$ cat config.mk
export PLATFORM = asap7
export DESIGN_NAME = pool_unit_flat
export DESIGN_NICKNAME = d
export VERILOG_FILES = /design/src/rtl/pool_if.sv /design/src/rtl/pool_unit.sv /design/src/flat_wrapper.sv
export SDC_FILE = /design/constraint.sdc
export NUM_CORES = 1
export LEC_CHECK = 0
export ABC_AREA = 1
export BUFFER_PORTS_ARGS = -buffer_cell BUFx4_ASAP7_75t_R
export CAP_MARGIN = 20
export CORE_UTILIZATION = 50
export CORNER = TC
export CTS_BUF_LIST = BUFx16f_ASAP7_75t_R
export CTS_CLUSTER_DIAMETER = 5
export DETAILED_ROUTE_END_ITERATION = 8
export PLACE_DENSITY = 0.82
export SLEW_MARGIN = 20
export SYNTH_ARGS = -nofsm -noshare
export SYNTH_HDL_FRONTEND = slang
export SYNTH_SLANG_ARGS = --single-unit
$ cat constraint.sdc
# times in ps, capacitances in fF
create_clock -name clk -period 920 [get_ports clk]
set_clock_uncertainty 10 [all_clocks]
set_input_delay 230 -clock clk [delete_from_list [all_inputs] [get_ports clk]]
set_output_delay 230 -clock clk [all_outputs]
set_load 2 [all_outputs]
$ cat src/rtl/pool_if.sv
// Pooling unit bus: per-lane sample strobes/data, mode controls and per-lane results.
interface pool_if #(
  parameter int unsigned DATA_W = 16,
  parameter int unsigned LANES  = 2
);
  logic                      pass;
  logic                      clear;
  logic                      mode;
  logic [LANES-1:0]          in_valid;
  logic [LANES*DATA_W-1:0]   in_data;
  logic [LANES-1:0]          out_valid;
  logic [LANES*DATA_W-1:0]   out_data;
  logic [LANES-1:0]          busy;

  // Producer/consumer side (drives samples, observes results).
  modport master (
    output pass, clear, mode, in_valid, in_data,
    input  out_valid, out_data, busy
  );

  // Pooling unit side.
  modport slave (
    input  pass, clear, mode, in_valid, in_data,
    output out_valid, out_data, busy
  );
endinterface

$ cat src/rtl/pool_unit.sv
// Multi-lane windowed max/average pooling unit.
// Each lane collects WIN samples and emits one result strobe the cycle after the window closes.
// Optional feature macro: POOL_AVG_EN adds the average datapath (mode = 1); without it every lane
// max-pools and mode is ignored.
module pool_unit #(
  parameter int unsigned DATA_W = 16,
  parameter int unsigned WIN    = 4,
  parameter int unsigned LANES  = 2,
  parameter bit          SIGNED = 1'b0
) (
  input logic   clk,
  input logic   reset,
  pool_if.slave bus
);
  localparam int unsigned LOG_W = $clog2(WIN);
`ifdef POOL_AVG_EN
  // Room for the full window sum so averaging never overflows.
  localparam int unsigned ACC_W = DATA_W + LOG_W;
`else
  localparam int unsigned ACC_W = DATA_W;
`endif

  logic [LOG_W-1:0]        cnt_q   [LANES];
  logic [LOG_W-1:0]        cnt_d   [LANES];
  logic [ACC_W-1:0]        acc_q   [LANES];
  logic [ACC_W-1:0]        acc_d   [LANES];
  logic [ACC_W-1:0]        samp_x  [LANES];
  logic [ACC_W-1:0]        max_v   [LANES];
  logic [LANES-1:0]        greater;
  logic [LANES-1:0]        out_valid_q, out_valid_d;
  logic [LANES*DATA_W-1:0] out_data_q, out_data_d;
`ifdef POOL_AVG_EN
  logic [LANES-1:0]        mode_q, mode_d;
  logic [ACC_W-1:0]        sum_v   [LANES];
  logic [ACC_W-1:0]        avg_s   [LANES];
`else
  logic unused_mode;
  assign unused_mode = bus.mode;
`endif

  // Widen a sample to accumulator width, sign-extending for two's-complement lanes.
  function automatic logic [ACC_W-1:0] extend(input logic [DATA_W-1:0] s);
`ifdef POOL_AVG_EN
    if (SIGNED) return {{LOG_W{s[DATA_W-1]}}, s};
    else        return {{LOG_W{1'b0}}, s};
`else
    return s;
`endif
  endfunction

  // State register: per-lane counters/accumulators/latched mode plus the result registers.
  always_ff @(posedge clk) begin
    if (reset) begin
      for (int k = 0; k < LANES; k++) begin
        cnt_q[k] <= '0;
        acc_q[k] <= '0;
      end
`ifdef POOL_AVG_EN
      mode_q      <= '0;
`endif
      out_valid_q <= '0;
      out_data_q  <= '0;
    end else begin
      for (int k = 0; k < LANES; k++) begin
        cnt_q[k] <= cnt_d[k];
        acc_q[k] <= acc_d[k];
      end
`ifdef POOL_AVG_EN
      mode_q      <= mode_d;
`endif
      out_valid_q <= out_valid_d;
      out_data_q  <= out_data_d;
    end
  end

  // Next state: window accumulation per lane; bypass and clear both return lanes to idle.
  always_comb begin
    out_valid_d = '0;
    out_data_d  = out_data_q;
`ifdef POOL_AVG_EN
    mode_d      = mode_q;
`endif
    for (int k = 0; k < LANES; k++) begin
      samp_x[k]  = extend(bus.in_data[k*DATA_W +: DATA_W]);
      // Ties keep the accumulator, so only a strictly greater sample replaces it.
      if (SIGNED) begin
        greater[k] = $signed(bus.in_data[k*DATA_W +: DATA_W]) > $signed(acc_q[k][DATA_W-1:0]);
      end else begin
        greater[k] = bus.in_data[k*DATA_W +: DATA_W] > acc_q[k][DATA_W-1:0];
      end
      max_v[k] = greater[k] ? samp_x[k] : acc_q[k];
      cnt_d[k] = cnt_q[k];
      acc_d[k] = acc_q[k];
`ifdef POOL_AVG_EN
      sum_v[k] = acc_q[k] + samp_x[k];
      if (SIGNED) avg_s[k] = $signed(sum_v[k]) >>> LOG_W;
      else        avg_s[k] = sum_v[k] >> LOG_W;
`endif

      if (bus.pass) begin
        cnt_d[k] = '0;
      end else if (bus.clear) begin
        cnt_d[k] = '0;
      end else if (bus.in_valid[k]) begin
        if (cnt_q[k] == '0) begin
          acc_d[k] = samp_x[k];
          cnt_d[k] = LOG_W'(1);
`ifdef POOL_AVG_EN
          mode_d[k] = bus.mode;
`endif
        end else begin
`ifdef POOL_AVG_EN
          acc_d[k] = mode_q[k] ? sum_v[k] : max_v[k];
`else
          acc_d[k] = max_v[k];
`endif
          if (cnt_q[k] == LOG_W'(WIN - 1)) begin
            cnt_d[k]       = '0;
            out_valid_d[k] = 1'b1;
`ifdef POOL_AVG_EN
            out_data_d[k*DATA_W +: DATA_W] = mode_q[k] ? avg_s[k][DATA_W-1:0]
                                                       : max_v[k][DATA_W-1:0];
`else
            out_data_d[k*DATA_W +: DATA_W] = max_v[k][DATA_W-1:0];
`endif
          end else begin
            cnt_d[k] = cnt_q[k] + LOG_W'(1);
          end
        end
      end
    end
    if (bus.pass) begin
      out_valid_d = bus.in_valid;
      out_data_d  = bus.in_data;
    end
  end

  // Outputs: registered results and per-lane partial-window flag.
  always_comb begin
    bus.out_valid = out_valid_q;
    bus.out_data  = out_data_q;
    for (int k = 0; k < LANES; k++) begin
      bus.busy[k] = (cnt_q[k] != '0);
    end
  end
endmodule

$ cat src/flat_wrapper.sv
// flat-port wrapper written by rule: the top's interface ports become plain ports
module pool_unit_flat 
#(
  parameter int unsigned DATA_W = 16,
  parameter int unsigned WIN    = 4,
  parameter int unsigned LANES  = 2,
  parameter bit          SIGNED = 1'b0
)
  (clk, reset, bus_pass, bus_clear, bus_mode, bus_in_valid, bus_in_data, bus_out_valid, bus_out_data, bus_busy);
  pool_if #(.DATA_W(DATA_W), .LANES(LANES)) bus_i ();
  input logic clk;
  input logic reset;
  input wire logic [$bits(bus_i.pass)-1:0] bus_pass;
  input wire logic [$bits(bus_i.clear)-1:0] bus_clear;
  input wire logic [$bits(bus_i.mode)-1:0] bus_mode;
  input wire logic [$bits(bus_i.in_valid)-1:0] bus_in_valid;
  input wire logic [$bits(bus_i.in_data)-1:0] bus_in_data;
  output wire logic [$bits(bus_i.out_valid)-1:0] bus_out_valid;
  output wire logic [$bits(bus_i.out_data)-1:0] bus_out_data;
  output wire logic [$bits(bus_i.busy)-1:0] bus_busy;
  assign bus_i.pass = bus_pass;
  assign bus_i.clear = bus_clear;
  assign bus_i.mode = bus_mode;
  assign bus_i.in_valid = bus_in_valid;
  assign bus_i.in_data = bus_in_data;
  assign bus_out_valid = bus_i.out_valid;
  assign bus_out_data = bus_i.out_data;
  assign bus_busy = bus_i.busy;
  pool_unit #(.DATA_W(DATA_W), .WIN(WIN), .LANES(LANES), .SIGNED(SIGNED)) u_core (.clk(clk), .reset(reset), .bus(bus_i));
endmodule
---- Word-level counts from Yosys, hierarchy flattened ----
Memories as Yosys holds them, arrays and structs flattened.
Cells that the tools add are included.
cells by class
  $add $sub $neg .......................... 2
  order comparisons ....................... 2
  equal/unequal tests ..................... 5
  multiplexer cells ....................... 45
  bitwise operators ....................... 4
  reduce and logical (&&, ||, !) cells .... 10
operators with widths
  cell                                         count
  two-way mux 16 bit                           20
  > comparator 16 bit                          2
  two-way mux 32 bit                           1
  two-way mux 2 bit                            13
  nonzero test 2 bit                           6
  two-way mux 1 bit                            11
  AND reduction 4 bit                          2
  != test 2 bit, second input constant         3
  adder 2 x 1 -> 2 bit, second input constant  2
  == test 2 bit, second input constant         2
  logical NOT 2 bit                            2
  bitwise OR 1 bit                             4
word-level totals
  bits in registers ....................... 34
  RAM bits ................................ 36
  input port bits ......................... 39
  output and inout port bits .............. 36
  logic and storage cells ................. 73
  memories kept ........................... 2
memory list
  memory        words  bits a word  read ports  clocked after memory_dff  wr ports  line             source
  u_core.acc_q  2      16           2           0                         2         pool_unit.sv:25  logic [ACC_W-1:0] acc_q [LANES];
  u_core.cnt_q  2      2            2           0                         2         pool_unit.sv:23  logic [LOG_W-1:0] cnt_q [LANES];

---- Logic depth before layout (Yosys ltp) ----
Gate-level depths: netlist of run 1.
  depth in word-level cells ............... 7
  depth in mapped cells ................... 12
  mapped depth without buffers ............ 10

---- Worst setup path after synthesis of run 1 ----
OpenSTA, ideal clock, no wires.
  kind .................................... input to register
  start point ............................. input port bus_in_data[9]
  end point ............................... memory u_core.acc_q[0][1] (netlist bit)
  library setup time ...................... 20.6 ps
  arrival time ............................ 457.3 ps
  required time ........................... 889.4 ps
  slack ................................... 432.1 ps
  cell stages on the path ................. 12
  buffers on the path ..................... 2
  cells stage by stage .................... BUFx3 > AOI22x1 > INVx1 > NOR2x1 > NAND2x1 > NOR2x1 > NAND2x1 > OAI21x1 > BUFx12f > NOR2x1 > OAI21x1 > AOI21x1
RTL lines
  what         line                source
  from (decl)  flat_wrapper.sv:17  input wire logic [$bits(bus_i.in_data)-1:0] bus_in_data;
  to (decl)    pool_unit.sv:25

---- Final worst setup path of run 1 ----
  start point ............................. input port bus_pass
  end point ............................... register u_core.out_data_q[19], in the netlist u_core.bus.out_data[19]
between the ends
  cells in the longest elaborated chain, start to end .. 2
  elaborated cells between the ends (all ways) .. 6
  classes of those cells .................. 2 x eq/ne; 1 x mux; 3 x reduce/logical
ends and longest elaborated chain
  what                                                           line                source
  from (decl)                                                    flat_wrapper.sv:13  input wire logic [$bits(bus_i.pass)-1:0] bus_pass;
  != test 2 bit (no line) or nonzero test 2 bit (tied branches)  --
  AND reduction 4 bit (no line)                                  --
  to (signal assigned)                                           pool_unit.sv:72     out_data_q <= out_data_d;
  to (decl)                                                      pool_unit.sv:31     logic [LANES*DATA_W-1:0] out_data_q, out_data_d;
Several ways; a longest one is shown, not always the timed one.
A chain may end at the register's enable or synchronous reset.

==> results of run 1 <==
-- metal layers --
metal,global-route usage,part of all wire
M7,0,0
M6,0,0
M5,0.0327,0.039
M4,0.0198,0.062
M3,0.207,0.55
M2,0.173,0.35
-- worst min-delay path: stages, from the launching register on --
cell,delay [ps]
DFFHQNx1,47
INVx1,11
AOI22x1,11
AOI21x1,10
-- cells by family after synthesis --
kind of cell | Yosys count | share of synthesized area
AO/OA/AOI/OAI | 263 | 0.389
XOR/XNOR | 32 | 0.0622
buffers and inverters | 144 | 0.113
flip-flops | 70 | 0.245
AND/OR/NAND/NOR | 150 | 0.191
-- cells in the final DEF (no fill, tap or decap), drive strengths merged --
master and instances:
NAND3 2, AOI22 35, OAI22 1, OAI21 76
AND4 1, XOR2 13, XNOR2 19, AO22 1
AO21 5, OA21 4, AND2 16, DFFHQN 70
NOR2 52, AND3 11, AOI21 111, NAND2 49
OR2 1, OA22 28, INV 115, BUF 86
NOR3 18, AO32 2
-- cells in the mapped netlist, types with 6 or more instances --
library cell	instances	area share
OA22x2	28	0.049
AOI22x1	35	0.061
DFFHQNx1	70	0.25
XNOR2x2	16	0.031
XOR2x2	13	0.025
AND2x2	14	0.015
AOI21x1	111	0.16
NOR2x2	13	0.023
NOR2x1	39	0.041
AND3x1	11	0.012
BUFx3	6	0.0063
NAND2x1	44	0.046
INVx1	102	0.054
BUFx2	13	0.011
OAI21x1	76	0.11
INVx2	6	0.0042
NOR3x1	17	0.033
-- registers in the layout, indices dropped and copies added (netlist names) --
signal and count:
u_core.acc_q 32, u_core.bus.out_data 32, u_core.cnt_q 4, u_core.bus.out_valid 2
-- through the flow --
stage	hold slack [ps]	std cells	setup slack [ps]	total power, mW
2_1_floorplan	55.6	659	432	0.154
6_report	56.6	810	355	0.274
5_1_grt	60.3	810	346	0.281
3_5_place_dp	56.8	792	319	0.167
4_1_cts	56.9	808	364	0.274
3_3_place_gp	56.1	790	323	0.165
-- report_power, final --
group	internal, mW	switching (mW)	total, mW	leakage, nW
sequential	0.0959	0.00328	0.0992	15.6
combinational	0.0269	0.0392	0.0662	55.3
clock	0.0684	0.0399	0.108	4.86
total	0.191	0.0824	0.274	75.8
-- how the worst max path moves through the flow --
stage	start	end	slack [ps]	cells past startpoint
floorplan	bus_in_data[9]	u_core.acc_q[0][1]	432	12
global placement	bus_pass	u_core.bus.out_data[18]	323	6
detailed placement	bus_pass	u_core.bus.out_data[19]	319	6
CTS	bus_pass	u_core.bus.out_data[29]	364	6
global route	bus_pass	u_core.bus.out_data[24]	346	6
finish	bus_pass	u_core.bus.out_data[19]	355	6
-- area by class of cell --
type                       instances  share of cell area
clock buffer                       9              0.0311
clock inverter                     7             0.00378
inverter                         108              0.0519
multi-input combinational        445               0.577
sequential                        70               0.220
tap                               94              0.0296
timing repair buffer              77              0.0867
==> impl_metrics.toml, run 1 <==
[outcome]
status = "completed"

[setup_path]
crit_slowest_cell = "AND3x1"
crit_buf_inv = 1
r2r-end = "u_core.bus.out_data[19]"
reg2reg_depth = 10
endpoint_kind = "register"
critical_path_class = "input port to register"
max_stage_delay_ps = 123
critPathTopFamily = "simple AND/OR/NAND/NOR gates"
cp_cell_sequence = "BUFx4 > NOR2x1 > AND2x2 > AND3x1 > OAI21x1 > AOI21x1"
r2r_slack_ps = 516
rr_startpoint = "u_core.acc_q[0][27]"
cp_max_fo = 34
worst_ep_required_time_ps = 935
cp-start-kind = "input port"
crit_arrival_ps = 580

[pwr]
power.density_mw_per_mm2 = 2950
leakage_nw = 75.8
ir_drop_uv = 1050

[synth]
syn-cell-area_um2 = 83.3
synth-main-ff-cell = "DFFHQNx1"
synth_nets = 698
avgSynthCellArea_um2 = 0.126
yosysSeqAreaShare = 0.245
synth_seq_cells = 70
yosysUniqueCellTypes = 36
synthArstFlopShare = 0
yosysWarnings = 1
synthCells = 659

[sta]
hold_violations = 0
min_period_ps = 565
tns_ps = 0
max_freq_mhz = 1770
worst_pin_slew_ps = 222
relSlewSlack = 0.306
setup_viol = 0
rsz0062_at_grt = "no"
period_share = 0.614
final_max_slew_viol_count = 0

[placement]
placed_cell_area_um2 = 89.2
gp_congestion = 0.521
port_buffers = 73
hpwl_um = 1170

[final_layout]
multi_input_area_um2 = 53.5
syn2layout_area_growth_pct = 11.3
seq_area_um2 = 20.4
finalNetCount = 750
n_antenna_cell = 0
drive_gt1_frac = 0.268
fin_area_um2 = 92.7
post-route-util = 0.568
fillers = 829

[route]
wl_m3_um = 876
drt-m2-wl_um = 549
wl_per_cell_um = 1.96
wl_um = 1590
drt_iter0_markers = 59
drc_errors = 0
firstDrtPassIters = 2
num_vias = 5754
viasPerCell = 7.10
dr_wl_m4_um = 99
ant_nets = 0

[global_route]
grt-ovfl-total = 0
grtUsageTotal = 0.0901
first_global_vias = 5804
grt_max_degree = 62
grt_first_pass_wirelength_um = 2620

[flow_run]
maxCapViolCount = 0

[floorplan]
core_um2 = 163
rows = 47
die_area_um2 = 222
io_pins = 75
start_util = 0.511
die-width_um = 14.9
dieHeight_um = 14.9

[clock_network]
post-cts-setup-buffers = 0
cts.sinks = 70
postCtsHoldBufs = 0
htreeDepth = 3
root_buffer = "BUFx16f"
clk_pin_slew_ps = 10
cts_tree = "built"
cts-buffers-inserted = 9
cts_resized = 0
insertion_delay_ps = 48
clockBufferDepth = 2

[min_path]
hp-class = "register to register"
min_from = "u_core.bus.out_data[13]"
hold_path_end = "u_core.bus.out_data[13]"
hold_depth = 3
Note: power is estimated with default switching activity, not from simulation.
==> inputs of run 2 (changes only) <==
PLACE_DENSITY = 0.84   (was 0.82)
clock period = 500 ps   (was 920 ps; I/O delays follow)
==> impl_metrics.toml, run 2 (same netlist as run 1, synthesis figures left out) <==
[clock_network]
insertion_delay_ps = 49
root_buffer = "BUFx16f"
clockBufferDepth = 2
cts.sinks = 70
cts_resized = 0
postCtsHoldBufs = 0
post-cts-setup-buffers = 0
htreeDepth = 3
clk_pin_slew_ps = 11
cts-buffers-inserted = 9
cts_tree = "built"

[global_route]
m2_usage = 0.178
busiest_layer = "M3"
grt_first_pass_wirelength_um = 2680
grt-ovfl-total = 0
first_global_vias = 5812
grtUsageTotal = 0.0918
grt_use_m4 = 0.0212
grt_max_degree = 42
gr-usage-m3 = 0.210

[final_layout]
final_cell_mix = "AOI21x1, INVx1, OAI21x1"
fillers = 800
drive_gt1_frac = 0.278
finalNetCount = 756
final_common_cell = "AOI21x1"
post-route-util = 0.571
fin_area_um2 = 93.1
syn2layout_area_growth_pct = 11.8
n_antenna_cell = 0

[route]
drt_iter0_markers = 164
firstDrtPassIters = 3
drt-m2-wl_um = 544
ant_nets = 0
wl_m3_um = 895
wl_um = 1600
dr_wl_m4_um = 101
viasPerCell = 7.02
wl_per_cell_um = 1.96
drc_errors = 0
num_vias = 5731

[pwr]
p_comb_frac = 0.239
ir_drop_uv = 2150
clockPowerShare = 0.400
switching_share = 0.305
internal-power_mw = 0.352
pwr-share-seq = 0.360
power.density_mw_per_mm2 = 5440
switching_power_mw = 0.154
leakage_nw = 76.4

[setup_path]
crit_arrival_ps = 430
crit_slowest_cell = "OAI21x1"
endpoint_kind = "register"
worst_ep_required_time_ps = 525
critPathMostFrequentCell = "AOI21x1"
crit_buf_inv = 3
critical_path_class = "input port to register"
cp_max_fo = 15
max_stage_delay_ps = 87
cp-start-kind = "input port"
critPathTopFamily = "compound AO/OA/AOI/OAI gates"
cp_cell_sequence = "BUFx4 > XOR2x2 > NAND2x1 > INVx2 > NAND2x2 > INVx1 > AOI21x1 > OAI21x1 > AOI21x1 > OAI21x1 > AOI21x1"

[outcome]
status = "completed"

[placement]
gp_congestion = 0.533
placed_cell_area_um2 = 89.8
port_buffers = 73
hpwl_um = 1200

[flow_run]
maxCapViolCount = 0

[floorplan]
die_area_um2 = 222
die-width_um = 14.9
core_um2 = 163
io_pins = 75
rows = 47
start_util = 0.511
dieHeight_um = 14.9

[sta]
min_period_ps = 405
period_share = 0.809
max_freq_mhz = 2470
relSlewSlack = 0.368
worst_pin_slew_ps = 202
final_max_slew_viol_count = 0
tns_ps = 0
rsz0062_at_grt = "no"
setup_viol = 0
hold_violations = 0
timing.hold.ws_ps = 56.5

[min_path]
hp-class = "register to register"
[run 2: final timing paths]
kind / slack [ps] / from / cells after the start / end
worst max register to register: 125 / u_core.acc_q[0][23] / 10 / u_core.bus.out_data[22]
worst max-delay path: 95 / bus_in_data[23] / 11 / u_core.bus.out_data[22]
worst min register to register: 57 / u_core.bus.out_data[12] / 3 / u_core.bus.out_data[12]
worst min-delay path: 57 / u_core.bus.out_data[12] / 3 / u_core.bus.out_data[12]
[run 2: tightest hold or removal path: cells and delay by family, from the launching register on]
kind	cells	cell delay, ps
compound gates	2	20
buf+inv	1	11
flops	1	47
[run 2: final cells by class]
cell class | count | area, µm² | area share
Clock buffer | 9 | 2.89 | 0.0310
Inverter | 108 | 4.81 | 0.0517
Clock inverter | 7 | 0.408 | 0.00439
Tap cell | 94 | 2.74 | 0.0294
Sequential cell | 70 | 20.4 | 0.219
Timing Repair Buffer | 83 | 8.38 | 0.0901
Multi-Input combinational cell | 445 | 53.5 | 0.574
[run 2: metrics by stage]
stage	setup slack, ps	power, mW	cells
after floorplan	117	0.284	659
after global placement	58.5	0.305	800
after detailed placement	56.3	0.307	800
after CTS	102	0.509	816
after global routing	83.6	0.520	816
final	95.4	0.506	816
[run 2: metal layers]
layer / vias up / share of wire
M1: 2311 / -
M2: 3141 / 0.34
M3: 230 / 0.56
M4: 49 / 0.063
M5: 0 / 0.036
M6: 0 / 0
M7: - / 0
[run 2: power by group through the flow]
stage	clock network, mW	registers, mW	logic, mW
2_1_floorplan	0	0.185	0.0982
3_3_place_gp	0	0.186	0.119
3_5_place_dp	0	0.186	0.121
4_1_cts	0.205	0.183	0.122
5_1_grt	0.210	0.183	0.127
6_report	0.203	0.182	0.121
==> inputs of run 3 (changes only) <==
PLACE_DENSITY = 0.82   (was 0.84)
clock period = 396 ps   (was 500 ps; I/O delays follow)
==> impl_metrics.toml, run 3 (same netlist as run 1, synthesis figures left out) <==
[outcome]
status = "completed"

[sta]
final_max_slew_viol_count = 0
hold_violations = 0
period_share = 0.852
relSlewSlack = 0.526
tns_ps = 0
min_period_ps = 337
timing.hold.ws_ps = 56.4
setup_viol = 0
max_freq_mhz = 2960
rsz0062_at_grt = "no"
worst_pin_slew_ps = 152
setup_slack_ps = 58.7

[pwr]
power.density_mw_per_mm2 = 6780
power_mw = 0.636
ir_drop_uv = 2480
leakage_nw = 77.5

[setup_path]
crit_arrival_ps = 362
crit_end = "u_core.bus.out_data[30]"
critical_path_class = "input port to register"
reg2reg_depth = 10
endpoint_kind = "register"
cp-start-kind = "input port"
r2r_slack_ps = 60
worst_ep_required_time_ps = 420
crit_start = "bus_in_data[30]"
rr_startpoint = "u_core.acc_q[0][27]"
cp_max_fo = 15
r2r-end = "u_core.bus.out_data[30]"

[clock_network]
cts_resized = 0
postCtsHoldBufs = 0
cts_tree = "built"
post-cts-setup-buffers = 0
cts-buffers-inserted = 9
cts.sinks = 70
htreeDepth = 3
insertion_delay_ps = 48
clk_pin_slew_ps = 10
clockBufferDepth = 2
root_buffer = "BUFx16f"

[floorplan]
die_area_um2 = 222
core_um2 = 163
rows = 47
io_pins = 75
start_util = 0.511
die-width_um = 14.9
dieHeight_um = 14.9

[placement]
gp_congestion = 0.545
dp.cells = 807
post-place-ws_ps = 18.4
port_buffers = 73
hpwl_um = 1190
placed_cell_area_um2 = 90.5

[final_layout]
post-route-util = 0.574
fillers = 805
n_antenna_cell = 0
fin_area_um2 = 93.7
final_common_cell = "AOI21x1"
drive_gt1_frac = 0.280
layout.cells.non_filler = 823
syn2layout_area_growth_pct = 12.5
final_cell_mix = "AOI21x1, INVx1, OAI21x1"
finalNetCount = 763

[route]
firstDrtPassIters = 3
wl_per_cell_um = 1.92
drt-m2-wl_um = 526
wl_m3_um = 894
num_vias = 5828
dr_wl_m4_um = 110
viasPerCell = 7.08
ant_nets = 0
drc_errors = 0
wl_um = 1580
drt_iter0_markers = 110
top_layer_used = "M5"

[global_route]
grt-ovfl-total = 0
grt_max_degree = 61
grt_first_pass_wirelength_um = 2630
grtUsageTotal = 0.0895
first_global_vias = 5811

[flow_run]
maxCapViolCount = 0

[min_path]
hp-class = "register to register"
## run 3: cell count changes in the layout (fill, tap and decap cells not counted), sizes merged
cell | before | now
BUF | 92 | 99
## run 3: worst min path at each step
stage                                  startpoint                 endpoint  slack, ps  cells past startpoint
after floorplan                u_core.cnt_q[0][0]       u_core.cnt_q[0][0]         56                      2
after CTS                 u_core.bus.out_data[12]  u_core.bus.out_data[12]         57                      3
after global placement     u_core.bus.out_data[0]   u_core.bus.out_data[0]         56                      3
after global routing      u_core.bus.out_data[28]  u_core.bus.out_data[28]         60                      3
after detailed placement   u_core.bus.out_data[1]   u_core.bus.out_data[1]         57                      3
final                      u_core.bus.out_data[5]   u_core.bus.out_data[5]         56                      3
## run 3: per-layer routing
metal,track usage,vias up
M3,0.210,244
M4,0.0233,58
M5,0.0250,0
M6,0,0
M1,-,2327
M2,0.170,3199
M7,0,-
## run 3: layout make-up
| type | instances | area [µm²] | area share |
|---|---|---|---|
| multi-input cells | 445 | 53.5 | 0.570 |
| repair buffers | 90 | 9.05 | 0.0966 |
| inverters | 108 | 4.81 | 0.0514 |
| flip-flops and latches | 70 | 20.4 | 0.218 |
| clock buffers | 9 | 2.89 | 0.0308 |
| clock inverters | 7 | 0.335 | 0.00358 |
| well taps | 94 | 2.74 | 0.0293 |
## run 3: critical path: stages
cell and delay (ps):
BUFx4 26, XNOR2x2 33, NOR2x2 14, NAND2x2 19, INVx2 11, NAND2x2 21, NOR3x2 24, INVx2 49
AOI21x1 27, OAI21x1 23, AOI21x1 12
## run 3: report_power, final
part | switching (mW) | internal, mW
Clock | 0.0920 | 0.159
Combinational | 0.0914 | 0.0631
Sequential | 0.00753 | 0.223
Total | 0.191 | 0.445
